===== src/rtl/fetch_unit.sv =====
// fetch_unit: instruction fetch and sequencing stage for the toy accumulator CPU.
// Holds the PC, fetches a word over a req/ack handshake, latches it into the
// instruction register, and applies the controller's next-PC select after
// execution. The undefined opcode 4'b0111 traps into an absorbing HALT state.
// Optional: define FETCH_RETIRE_CNT_EN to add the saturating retire_cnt output.
module fetch_unit #(
   parameter int              PC_W     = 8,
   parameter logic [PC_W-1:0] RESET_PC = '0
) (
   input  logic              clk,
   input  logic              rst_n,
   output logic              imem_req,
   output logic [PC_W-1:0]   imem_addr,
   input  logic              imem_ack,
   input  logic [PC_W+3:0]   imem_rdata,
   output logic [3:0]        opcode,
   output logic [PC_W-1:0]   operand,
   output logic              instr_valid,
   input  logic [1:0]        src_pc,
   input  logic              exec_stall,
   output logic [PC_W-1:0]   pc,
   output logic              halted
`ifdef FETCH_RETIRE_CNT_EN
   ,
   output logic [15:0]       retire_cnt
`endif
);

   localparam int         INSTR_W = 4 + PC_W;
   localparam logic [3:0] OP_TRAP = 4'b0111;

   typedef enum logic [1:0] {
      S_IDLE  = 2'd0,
      S_FETCH = 2'd1,
      S_EXEC  = 2'd2,
      S_HALT  = 2'd3
   } state_t;

   state_t               r_state;
   state_t               w_next_state;
   logic [INSTR_W-1:0]   r_ir;
   logic [PC_W-1:0]      r_pc;
   logic [PC_W-1:0]      w_pc_next;
   logic [PC_W-1:0]      w_pc_inc;
   logic [3:0]           w_op;
   logic [PC_W-1:0]      w_opnd;
   logic                 w_ack_take;
   logic                 w_exec_done;
   logic                 w_trap;
   logic                 w_retire;

   // IR field decode; opcode/operand come straight from IR so they hold for all of EXEC
   assign w_op   = r_ir[INSTR_W-1:INSTR_W-4];
   assign w_opnd = r_ir[PC_W-1:0];

   // ack only counts while a fetch is outstanding; acks in any other state are dropped
   assign w_ack_take  = (r_state == S_FETCH) && imem_ack;
   assign w_exec_done = (r_state == S_EXEC) && !exec_stall;
   assign w_trap      = w_exec_done && (w_op == OP_TRAP);
   assign w_retire    = w_exec_done && (w_op != OP_TRAP);

   // sequential successor wraps modulo 2^PC_W with no carry-out
   assign w_pc_inc = PC_W'(r_pc + 1'b1);

   // next-PC select; reserved code and any unknown fall back to sequential
   always_comb begin
      w_pc_next = w_pc_inc;
      case (src_pc)
         2'b01:   w_pc_next = w_opnd;
         2'b10:   w_pc_next = w_opnd;
         default: w_pc_next = w_pc_inc;
      endcase
   end

   // FSM state register
   always_ff @(posedge clk or negedge rst_n) begin
      if (!rst_n) r_state <= S_IDLE;
      else        r_state <= w_next_state;
   end

   // FSM next-state logic
   always_comb begin
      w_next_state = r_state;
      case (r_state)
         S_IDLE:  w_next_state = S_FETCH;
         S_FETCH: if (w_ack_take) w_next_state = S_EXEC;
         S_EXEC: begin
            if (w_trap)        w_next_state = S_HALT;
            else if (w_retire) w_next_state = S_FETCH;
         end
         S_HALT:  w_next_state = S_HALT;
         default: w_next_state = S_IDLE;
      endcase
   end

   // FSM outputs decoded purely from state so reset clears them without a clock
   always_comb begin
      imem_req    = 1'b0;
      instr_valid = 1'b0;
      halted      = 1'b0;
      case (r_state)
         S_FETCH: imem_req    = 1'b1;
         S_EXEC:  instr_valid = 1'b1;
         S_HALT:  halted      = 1'b1;
         default: ;
      endcase
   end

   // instruction register: loads only on an accepted fetch
   always_ff @(posedge clk or negedge rst_n) begin
      if (!rst_n)          r_ir <= '0;
      else if (w_ack_take) r_ir <= imem_rdata;
   end

   // PC: advances only when an instruction retires; stall and trap both hold it
   always_ff @(posedge clk or negedge rst_n) begin
      if (!rst_n)        r_pc <= RESET_PC;
      else if (w_retire) r_pc <= w_pc_next;
   end

`ifdef FETCH_RETIRE_CNT_EN
   logic [15:0] r_retire_cnt;

   // retired-instruction counter, saturating; the trap exit is not a retire
   always_ff @(posedge clk or negedge rst_n) begin
      if (!rst_n)
         r_retire_cnt <= '0;
      else if (w_retire && (r_retire_cnt != 16'hFFFF))
         r_retire_cnt <= r_retire_cnt + 16'd1;
   end

   assign retire_cnt = r_retire_cnt;
`endif

   assign imem_addr = r_pc;
   assign pc        = r_pc;
   assign opcode    = w_op;
   assign operand   = w_opnd;

endmodule


===== config.mk =====
export PLATFORM = ihp-sg13g2
export DESIGN_NAME = fetch_unit
export DESIGN_NICKNAME = d
export VERILOG_FILES = /design/src/rtl/fetch_unit.sv
export SDC_FILE = /design/constraint.sdc
export NUM_CORES = 1
export LEC_CHECK = 0
export BUFFER_PORTS_ARGS = -buffer_cell sg13g2_buf_1
export CORE_AREA = 20 20 83 86
export CTS_BUF_LIST = sg13g2_buf_8
export DETAILED_ROUTE_END_ITERATION = 12
export DIE_AREA = 0 0 103 106
export PLACE_DENSITY = 0.83
export SYNTH_ARGS = -nofsm -noshare
export SYNTH_HDL_FRONTEND = slang
export SYNTH_SLANG_ARGS = --single-unit

===== constraint.sdc =====
create_clock -name clk -period 1.6 [get_ports clk]
set_clock_uncertainty 0.05 [all_clocks]
set_input_delay 0.32 -clock clk [delete_from_list [all_inputs] [get_ports clk]]
set_output_delay 0.32 -clock clk [all_outputs]
set_load 0.05 [all_outputs]

Word level (Yosys, flattened, before mapping)

Cells that the tools add are included.

Register bits after elaboration: 22
Latch bits: 0
RAM bits: 0
ROM bits: 0
Input port bits: 18
Output and inout bits: 31
Word-level logic and storage cells: 29
Memories kept: 0

Add/sub/neg operators: 1
Multiply operators: 0
Divide/modulo/power cells: 0
$lt $le $gt $ge: 0
Equality and inequality tests: 9
Shifts and indexed selects: 0
Mux-type cells: 8
Bitwise logic cells: 0
Reductions and logical operators: 8

Operators with widths:

| kind                | number |
|---|---|
| $add 8x1->8 const B | 1 |
| $mux 8              | 1 |
| $pmux 2 s4          | 1 |
| $eq 2x2->1 const B  | 3 |
| $mux 2              | 3 |
| $eq 2x1->1 const B  | 2 |
| $eq 4x3->1 const B  | 1 |
| $logic_and 1x1->1   | 4 |
| $ne 4x3->1 const B  | 1 |
| $mux 1              | 3 |
| $ne 3x3->1 const B  | 1 |
| $logic_not 2->1     | 1 |
| $ne 2x2->1 const B  | 1 |
| $reduce_and 2->1    | 1 |
| $reduce_or 2->1     | 1 |
| $logic_not 1->1     | 1 |

Logic depth before layout (Yosys ltp)

Gate-level depths: netlist of run 1.

Word-level depth: 6
Depth in mapped cells: 6
Mapped depth without buffers: 5

Worst setup path before layout of run 1

No wires, ideal clock.

Kind: register -> register
From: reg r_pc[0] (netlist: imem_addr[0])
To: reg r_pc[6] (netlist: imem_addr[6])
Library setup time: 0.127 ns
Data arrival time: 1.005 ns
Required time: 1.423 ns
Path slack: 0.418 ns
Stages on the path, launching flop included: 6
Path buffers: 0
Clock period less this slack: 1.182 ns
Cell sequence: dfrbpq_1 -> and4_2 -> and3_2 -> nand3_1 -> o21ai_1 -> a22oi_1

Word-level cells in the longest chain between the ends: 2

RTL lines:

| what                   | RTL line | source |
|---|---|---|
| from (decl)            | 42       | `logic [PC_W-1:0] r_pc;` |
| from (signal assigned) | 118      | `else if (w_retire) r_pc <= w_pc_next;` |
| $add 8x1->8            | 63       | `assign w_pc_inc = PC_W'(r_pc + 1'b1);` |
| $mux 8                 | 68       | `case (src_pc)` |

No other way between the ends.
A chain may end at the register's enable or synchronous reset.

Worst setup path after layout of run 1

From: reg r_state[1]
To: out instr_valid

Word-level cells in the longest chain between the ends: 2

RTL lines:

| what                   | RTL line | source |
|---|---|---|
| from (decl)            | 39       | `state_t r_state;` |
| from (signal assigned) | 78       | `else r_state <= w_next_state;` |
| $eq 2x2->1             | 101      | `case (r_state)` |
| $mux 1                 | 101      |  |
| to (decl)              | 18       | `output logic instr_valid,` |

No other way between the ends.

==> results of run 1 <==
[area by class of cell]
| cell class | instances | area, µm² | share of cell area |
|---|---|---|---|
| Sequential cell | 22 | 1080 | 0.452 |
| Multi-Input combinational cell | 66 | 749 | 0.314 |
| Timing Repair Buffer | 56 | 406 | 0.170 |
| Clock buffer | 5 | 118 | 0.0494 |
| Inverter | 4 | 23.6 | 0.00989 |
| Clock inverter | 2 | 10.9 | 0.00456 |
[routing by layer]
layer   track usage  wire length, µm
Metal3       0.0859             1910
Metal2        0.143             2030
Metal5            0                0
Metal4     0.000920               64
[registers in the layout, indices dropped and copies added, names as in the netlist]
| register | count |
|---|---|
| r_ir | 12 |
| imem_addr | 8 |
| r_state | 2 |
[per-stage QoR]
step	std cells	hold WS, ps	area [µm²]	util	setup slack [ps]
final	155	253	2390	0.632	461
after detailed placement	148	250	2260	0.598	354
after CTS	155	258	2390	0.632	455
after floorplan	104	251	1950	-	418
after global routing	155	288	2390	0.632	400
after global placement	148	248	2260	0.598	408
[layout by cell type, fill, tap and decap left out]
master    synthesis  final
a21o_1            2      2
a21oi_1          11     11
a21oi_2           1      1
a22oi_1           3      3
and2_1            4      4
and3_2            1      1
and4_2            1      1
buf_1             8     56
buf_8             0      5
dfrbpq_1         22     22
inv_1             3      5
inv_2             1      1
mux2_1           12     12
nand2_1           3      3
nand2_2           1      1
nand3_1           3      3
nor2_1            3      3
nor2b_1           1      1
nor2b_2           1      1
nor3_1            1      1
nor3_2            1      1
o21ai_1          14     14
or2_1             1      1
xnor2_1           1      1
xor2_1            1      1
[cell families (layout without fill, tap and decap cells)]
group                  count (synthesis)  after routing  synth area share
AO/OA/AOI/OAI                         31             31             0.153
XOR/XNOR                               2              2            0.0149
buffers and inverters                 16             67            0.0633
flip-flops                            22             22             0.553
multiplexers                          12             12             0.112
AND/OR/NAND/NOR                       21             21             0.104
[power by group through the flow]
| stage | Combinational [W] | Clock (W) | Sequential, W |
|---|---|---|---|
| floorplan | 0.000529 | 0 | 0.00162 |
| global placement | 0.00116 | 0 | 0.00124 |
| detailed placement | 0.00117 | 0 | 0.00125 |
| CTS | 0.00117 | 0.000376 | 0.00125 |
| global route | 0.00123 | 0.000396 | 0.00128 |
| finish | 0.00115 | 0.000369 | 0.00124 |
[worst min-delay path by stage]
| stage | start | endpoint | slack, ps | cells past startpoint |
|---|---|---|---|---|
| after detailed placement | imem_addr[5] | imem_addr[5] | 250 | 2 |
| after CTS | imem_addr[5] | imem_addr[5] | 260 | 2 |
| after global placement | imem_addr[5] | imem_addr[5] | 250 | 2 |
| after floorplan | r_state[1] | r_state[1] | 250 | 2 |
| after global routing | imem_addr[5] | imem_addr[5] | 290 | 2 |
| final | imem_addr[3] | imem_addr[3] | 250 | 2 |
[critical path, stage by stage, from the launching register on]
cell and delay [ps]:
dfrbpq_1 220, nor2b_2 170, buf_1 240
==> flow_metrics.py, run 1 <==
metrics = {
    "run_status": {
        "status": "complete, no violations",
    },
    "placed_design": {
        "place_hpwl_um": 3330,
        "gp_congestion": 0.554,
        "io_buffers": 48,
    },
    "sta": {
        "slew_violations": 0,
        "post-route-min-period_ps": 1140,
        "final.setup.tns_ps": 0,
        "rsz0062_at_grt": "false",
        "hold_viol_final": 0,
        "relSlewSlack": 0.887,
        "drv_fanout": 0,
        "setup_viol": 0,
        "worst_pin_slew_ps": 283,
        "finalCritPeriodShare": 0.712,
        "clock.fmax_ghz": 0.878,
    },
    "power_and_ir_drop": {
        "peakVddDrop_uv": 6860,
        "powerDensity_nw_per_um2": 1160,
        "power.switching_w": 0.00113,
        "p_int_w": 0.00163,
        "p_leak_nw": 97.1,
        "sw_frac_of_total": 0.409,
        "power_w": 0.00276,
        "p_comb_frac": 0.417,
        "clockPowerShare": 0.134,
        "p_seq_frac": 0.449,
    },
    "detailed_routing": {
        "drt_iter0_markers": 51,
        "wl_um": 4010,
        "post_drt_wl_per_cell_um": 25.9,
        "via_per_inst": 5.69,
        "drtPass1Iterations": 4,
        "drtAntennaViolNets": 0,
        "via_count": 882,
        "drc": 0,
    },
    "job": {
        "drv_cap": 0,
    },
    "worst_setup_path": {
        "endpoint_kind": "output port",
        "r2r_end": "imem_addr[2]",
        "critPathKind": "reg -> out",
        "critPathMaxFanout": 5,
        "cp.required_ps": 1230,
        "crit_path_start": "r_state[1]",
        "startpoint_type": "flip-flop",
        "worstSetupEndpoint": "instr_valid",
        "r2r_start": "r_state[1]",
        "arrival_ps": 770,
        "r2r_slack_ps": 520,
        "reg2reg_depth": 5,
    },
    "global_route": {
        "grt_pass1_wl_um": 6230,
        "antenna_found_initial": 0,
        "grt_max_degree": 9,
        "grt-ovfl-total": 0,
        "grt.total_usage": 0.0552,
        "grt_pass1_vias": 934,
    },
    "layout": {
        "n_antenna_cell": 0,
        "fillerInstances": 209,
        "fin_nets": 173,
        "syn2layout_area_growth_pct": 22.3,
        "drive_gt1_frac": 0.0774,
    },
    "floorplanning": {
        "die_h_um": 106,
        "dieArea_um2": 10900,
        "start_util": 0.517,
        "coreArea_um2": 3770,
        "io-pin-count": 49,
        "rows": 16,
        "nWellTaps": 0,
        "die_x_um": 103,
    },
    "logic_synthesis": {
        "yosysTopAreaCellShare": 0.553,
        "seq_area_frac_synth": 0.553,
        "synth.top_cells.by_count": "22 x dfrbpq_1, 14 x o21ai_1, 12 x mux2_1",
        "yosysWarnings": 1,
        "yosysUniqueCellTypes": 26,
        "synth.most_common_cell": "dfrbpq_1",
        "synth_top_area_cell": "dfrbpq_1",
        "ys.flop_type": "dfrbpq_1",
        "syn-num-nets": 122,
        "ys_ff_latch": 22,
        "synthCells": 104,
        "syn_area_per_cell_um2": 18.8,
        "netlist_area_um2": 1950,
        "synthTopCellsByArea": "dfrbpq_1 55%, mux2_1 11%, o21ai_1 6.5%",
    },
    "worst_hold_path": {
        "hold_path_class": "reg -> reg",
    },
    "cts": {
        "cts_resized": 0,
        "clkLatencyLatePin_ps": 140,
        "path_clk_slew_ps": 30,
        "cts_sinks": 22,
        "cts_max_level": 2,
        "cts_buffer_depth": 2,
        "tritoncts": "built",
        "holdBufCountCts": 0,
        "post-cts-setup-buffers": 0,
        "clk_root_buffer_cell": "buf_8",
        "numCtsBuffers": 5,
    },
}
No activity file was read; power rests on OpenSTA's default activity.
==> run 2: changes to the inputs <==
==> config.mk (replaced) <==
export PLATFORM = ihp-sg13g2
export DESIGN_NAME = fetch_unit
export DESIGN_NICKNAME = d
export VERILOG_FILES = /design/src/rtl/fetch_unit.sv
export SDC_FILE = /design/constraint.sdc
export NUM_CORES = 1
export LEC_CHECK = 0
export ABC_AREA = 1
export BUFFER_PORTS_ARGS = -buffer_cell sg13g2_buf_1
export CORE_MARGIN = 20
export CORE_UTILIZATION = 50
export CTS_BUF_LIST = sg13g2_buf_8
export DETAILED_ROUTE_END_ITERATION = 12
export PLACE_DENSITY = 0.82
export SYNTH_ARGS = -nofsm -noshare
export SYNTH_HDL_FRONTEND = slang
export SYNTH_SLANG_ARGS = --single-unit
==> constraint.sdc (replaced) <==
create_clock -name clk -period 1.2 [get_ports clk]
set_clock_uncertainty 0.05 [all_clocks]
set_input_delay 0.24 -clock clk [delete_from_list [all_inputs] [get_ports clk]]
set_output_delay 0.24 -clock clk [all_outputs]
set_load 0.05 [all_outputs]
==> flow_metrics.py, run 2 <==
metrics = {
    "placed_design": {
        "place_hpwl_um": 3440,
        "gp_congestion": 0.579,
        "io_buffers": 48,
        "pre_cts_ws_ps": 135,
        "post_dp_cell_area_um2": 2330,
    },
    "logic_synthesis": {
        "ys_ff_latch": 22,
        "netlist_area_um2": 2010,
        "yosys.area_share.xor_xnor": 0.0144,
        "synth_compound_area_frac": 0.0792,
        "synthTopCellsByArea": "dfrbpq_1 54%, mux2_1 9.0%, nand2_1 8.3%",
        "synth.top_cells.by_count": "23 x nand2_1, 22 x dfrbpq_1, 12 x inv_1",
        "yosysWarnings": 1,
        "synthMuxAreaShare": 0.0901,
        "yosysTopAreaCellShare": 0.535,
        "synth.most_common_cell": "nand2_1",
        "synthCells": 123,
        "yosys.area_share.simple": 0.204,
        "seq_area_frac_synth": 0.535,
        "ys.flop_type": "dfrbpq_1",
        "syn_area_per_cell_um2": 16.4,
        "syn-num-nets": 141,
        "synth_comb_area_leader": "simple AND/OR/NAND/NOR gates",
        "yosysUniqueCellTypes": 23,
        "synth_top_area_cell": "dfrbpq_1",
    },
    "worst_setup_path": {
        "endpoint_kind": "flip-flop",
        "r2r_slack_ps": 110,
        "critPathMaxFanout": 7,
        "r2r_start": "r_state[1]",
        "startpoint_type": "flip-flop",
        "arrival_ps": 1060,
        "critPathKind": "reg -> reg",
        "cp.required_ps": 1170,
        "crit_path_start": "r_state[1]",
    },
    "global_route": {
        "grt_pass1_wl_um": 6530,
        "grt.total_usage": 0.0571,
        "grt_max_degree": 9,
        "antenna_found_initial": 0,
        "grt-ovfl-total": 0,
        "grt_pass1_vias": 958,
    },
    "cts": {
        "clk_root_buffer_cell": "buf_8",
        "cts_resized": 0,
        "cts_max_level": 2,
        "numCtsBuffers": 5,
        "path_clk_slew_ps": 30,
        "clkLatencyLatePin_ps": 140,
        "cts_sinks": 22,
        "post-cts-setup-buffers": 0,
        "cts_buffer_depth": 2,
        "tritoncts": "built",
        "holdBufCountCts": 0,
    },
    "floorplanning": {
        "io-pin-count": 49,
        "die_h_um": 103,
        "coreArea_um2": 3800,
        "die_x_um": 103,
        "start_util": 0.530,
        "rows": 16,
        "nWellTaps": 0,
        "dieArea_um2": 10700,
    },
    "layout": {
        "max_flop_register": "r_ir",
        "largest_reg_flops": 12,
        "final_common_cell": "buf_1",
        "final_cell_mix": "52 x buf_1, 23 x nand2_1, 22 x dfrbpq_1, 14 x inv_1, 10 x mux2_1",
        "final_area_um2": 2460,
        "fillerInstances": 194,
        "seq_area_um2": 1080,
        "syn2layout_area_growth_pct": 22.3,
        "drive_gt1_frac": 0.0920,
        "fin_nets": 192,
        "n_antenna_cell": 0,
        "multi_input_area_um2": 784,
    },
    "sta": {
        "hold_viol_final": 0,
        "final.setup.tns_ps": 0,
        "clock.fmax_ghz": 0.916,
        "relSlewSlack": 0.879,
        "setup_ws_ps": 109,
        "worst_pin_slew_ps": 303,
        "setup_viol": 0,
        "holdWs_ps": 234,
        "slew_violations": 0,
        "rsz0062_at_grt": "false",
        "post-route-min-period_ps": 1090,
        "finalCritPeriodShare": 0.910,
        "drv_fanout": 0,
    },
    "detailed_routing": {
        "via_count": 937,
        "drtPass1Iterations": 4,
        "wl_um": 4110,
        "post_drt_wl_per_cell_um": 23.6,
        "drc": 0,
        "drt_iter0_markers": 70,
        "drtAntennaViolNets": 0,
        "via_per_inst": 5.39,
    },
    "job": {
        "drv_cap": 0,
    },
    "worst_hold_path": {
        "hold_path_startpoint": "imem_rdata[4]",
        "hold_path_class": "in -> reg",
    },
    "power_and_ir_drop": {
        "power_w": 0.00368,
        "p_leak_nw": 97.3,
        "peakVddDrop_uv": 12600,
        "powerDensity_nw_per_um2": 1500,
    },
    "run_status": {
        "status": "complete, no violations",
    },
}
## run 2: area by class of cell
cell class,count,share of cell area
clock buffer,5,0.0479
inverter,13,0.0310
clock inverter,2,0.00442
timing repair buffer,54,0.161
sequential,22,0.438
multi-input combinational,78,0.318
## run 2: worst paths after layout
check / endpoint / depth (start not counted)
max: imem_addr[3] / 6
min: r_ir[4] / 3
max reg2reg: imem_addr[3] / 6
min reg2reg: imem_addr[7] / 2
max in group asynchronous: imem_addr[5] / 2
min in group asynchronous: r_ir[5] / 1
## run 2: per-stage QoR
step | cells | util
2_1_floorplan | 123 | -
6_report | 174 | 0.647
4_1_cts | 174 | 0.647
3_3_place_gp | 167 | 0.614
5_1_grt | 174 | 0.647
3_5_place_dp | 167 | 0.614
## run 2: worst max-delay path, stage by stage, from the launching register on
cell and delay [ps]:
dfrbpq_1 230, nor2b_2 150, nand2_2 70, nor2_2 170, nand2_1 150, a21oi_1 110
a21oi_1 50
## run 2: per-layer routing
layer	vias up	track usage	routed length, µm	share of wire
Metal1	513	-	-	-
Metal2	411	0.150	2320	0.56
Metal3	13	0.0868	1750	0.43
Metal4	0	0	42	0.010
Metal5	-	0	0	0
## run 2: where the power goes
part           total (W)  switching (W)  internal (W)
logic            0.00156        0.00116      0.000400
registers        0.00163       0.000179       0.00145
clock network   0.000495       0.000183      0.000312
total            0.00368        0.00152       0.00216
## run 2: cells by family after synthesis
| logic type | count (synthesis) |
|---|---|
| AND/OR/NAND/NOR | 50 |
| multiplexers | 10 |
| buffers and inverters | 23 |
| flip-flops | 22 |
| XOR/XNOR | 2 |
| AO/OA/AOI/OAI | 16 |
==> run 3: changes to the inputs <==
--- a/config.mk
+++ b/config.mk
@@ -7,11 +7,11 @@
 export LEC_CHECK = 0
 export ABC_AREA = 1
 export BUFFER_PORTS_ARGS = -buffer_cell sg13g2_buf_1
-export CORE_MARGIN = 20
-export CORE_UTILIZATION = 50
+export CORE_AREA = 20 20 83 86
 export CTS_BUF_LIST = sg13g2_buf_8
 export DETAILED_ROUTE_END_ITERATION = 12
-export PLACE_DENSITY = 0.82
+export DIE_AREA = 0 0 103 106
+export PLACE_DENSITY = 0.84
 export SYNTH_ARGS = -nofsm -noshare
 export SYNTH_HDL_FRONTEND = slang
 export SYNTH_SLANG_ARGS = --single-unit
==> constraint.sdc (replaced) <==
create_clock -name clk -period 1.34 [get_ports clk]
set_clock_uncertainty 0.05 [all_clocks]
set_input_delay 0.268 -clock clk [delete_from_list [all_inputs] [get_ports clk]]
set_output_delay 0.268 -clock clk [all_outputs]
set_load 0.05 [all_outputs]
==> flow_metrics.py, run 3 (same netlist as run 2, synthesis figures left out) <==
metrics = {
    "layout": {
        "final_cell_mix": "52 x buf_1, 23 x nand2_1, 22 x dfrbpq_1, 14 x inv_1, 10 x mux2_1",
        "finalNonFillerCells": 173,
        "syn2layout_area_growth_pct": 21.6,
        "drive_gt1_frac": 0.0809,
        "largest_reg_flops": 12,
        "max_flop_register": "r_ir",
        "final_common_cell": "buf_1",
        "fin_nets": 191,
        "n_antenna_cell": 0,
    },
    "sta": {
        "setup_viol": 0,
        "holdWs_ps": 257,
        "slew_violations": 0,
        "setup_ws_ps": 256,
        "clock.fmax_ghz": 0.922,
        "hold_viol_final": 0,
        "drv_fanout": 0,
        "rsz0062_at_grt": "false",
        "worst_pin_slew_ps": 312,
        "final.setup.tns_ps": 0,
        "relSlewSlack": 0.876,
        "post-route-min-period_ps": 1080,
        "finalCritPeriodShare": 0.809,
    },
    "detailed_routing": {
        "via_count": 945,
        "via_per_inst": 5.46,
        "drc": 0,
        "drtAntennaViolNets": 0,
        "wl_um": 4190,
        "post_drt_wl_per_cell_um": 24.2,
        "drt_iter0_markers": 82,
        "drtPass1Iterations": 4,
    },
    "floorplanning": {
        "dieArea_um2": 10900,
        "nWellTaps": 0,
        "rows": 16,
        "coreArea_um2": 3770,
        "die_x_um": 103,
        "io-pin-count": 49,
        "start_util": 0.534,
        "die_h_um": 106,
    },
    "placed_design": {
        "io_buffers": 48,
        "place_hpwl_um": 3470,
        "dp.cells": 166,
        "gp_congestion": 0.568,
        "pre_cts_ws_ps": 200,
    },
    "cts": {
        "path_clk_slew_ps": 30,
        "cts_resized": 0,
        "holdBufCountCts": 0,
        "cts_sinks": 22,
        "numCtsBuffers": 5,
        "clk_root_buffer_cell": "buf_8",
        "cts_max_level": 2,
        "tritoncts": "built",
        "post-cts-setup-buffers": 0,
        "clkLatencyLatePin_ps": 140,
        "cts_buffer_depth": 2,
    },
    "power_and_ir_drop": {
        "p_leak_nw": 95.1,
        "peakVddDrop_uv": 10200,
        "powerDensity_nw_per_um2": 1340,
    },
    "worst_setup_path": {
        "critPathKind": "reg -> reg",
        "arrival_ps": 1060,
        "cp.required_ps": 1320,
        "critPathMaxFanout": 5,
        "endpoint_kind": "flip-flop",
        "startpoint_type": "flip-flop",
        "reg2reg_depth": 5,
    },
    "worst_hold_path": {
        "hold_depth": 3,
        "hold_path_class": "in -> reg",
    },
    "global_route": {
        "use_metal4": 0,
        "grt-ovfl-total": 0,
        "use_metal3": 0.0872,
        "grt_max_degree": 9,
        "grt_pass1_vias": 1009,
        "grt_pass1_wl_um": 6810,
        "use_metal2": 0.161,
        "antenna_found_initial": 0,
        "grt.total_usage": 0.0593,
        "busiest_layer": "Metal2",
    },
    "run_status": {
        "status": "complete, no violations",
    },
    "job": {
        "drv_cap": 0,
    },
}
run 3: per-stage QoR:
| step | utilization | total power (W) | instance area [µm²] |
|---|---|---|---|
| 2_1_floorplan | - | 0.00255 | 2010 |
| 3_3_place_gp | 0.615 | 0.00284 | 2320 |
| 3_5_place_dp | 0.615 | 0.00288 | 2320 |
| 4_1_cts | 0.649 | 0.00333 | 2450 |
| 5_1_grt | 0.649 | 0.00347 | 2450 |
| 6_report | 0.649 | 0.00329 | 2450 |
run 3: path summary, 6_finish.rpt:
path / from / to / slack [ps]
worst max-delay path: imem_addr[1] / imem_addr[7] / 260
worst min-delay path: imem_rdata[4] / r_ir[4] / 260
worst max register to register: imem_addr[1] / imem_addr[7] / 260
worst min register to register: r_ir[4] / r_ir[4] / 260
max in group asynchronous: rst_n / imem_addr[4] / 510
min in group asynchronous: rst_n / r_state[1] / 430
run 3: worst max-delay path, stage by stage, from the launching register on:
cell	delay (ps)
dfrbpq_1	210
nand3_1	180
nor3_1	220
nand3_1	140
a21oi_1	110
nor2_1	50
run 3: power breakdown:
group | internal, W | total (W) | switching [W]
combinational | 0.000356 | 0.00139 | 0.00104
clock | 0.000279 | 0.000438 | 0.000159
sequential | 0.00130 | 0.00146 | 0.000161
run 3: final cells by class:
cell class | count | area (µm²)
clock inverter | 2 | 10.9
clock buffer | 5 | 118
sequential | 22 | 1080
fill | 199 | 1320
multi-input combinational | 78 | 780
timing repair buffer | 53 | 386
inverter | 13 | 76.2
run 3: routing by layer:
layer   routed length, µm  up-vias
Metal3               1800       29
Metal2               2250      407
Metal5                  0        -
Metal1                  -      509
Metal4                141        0
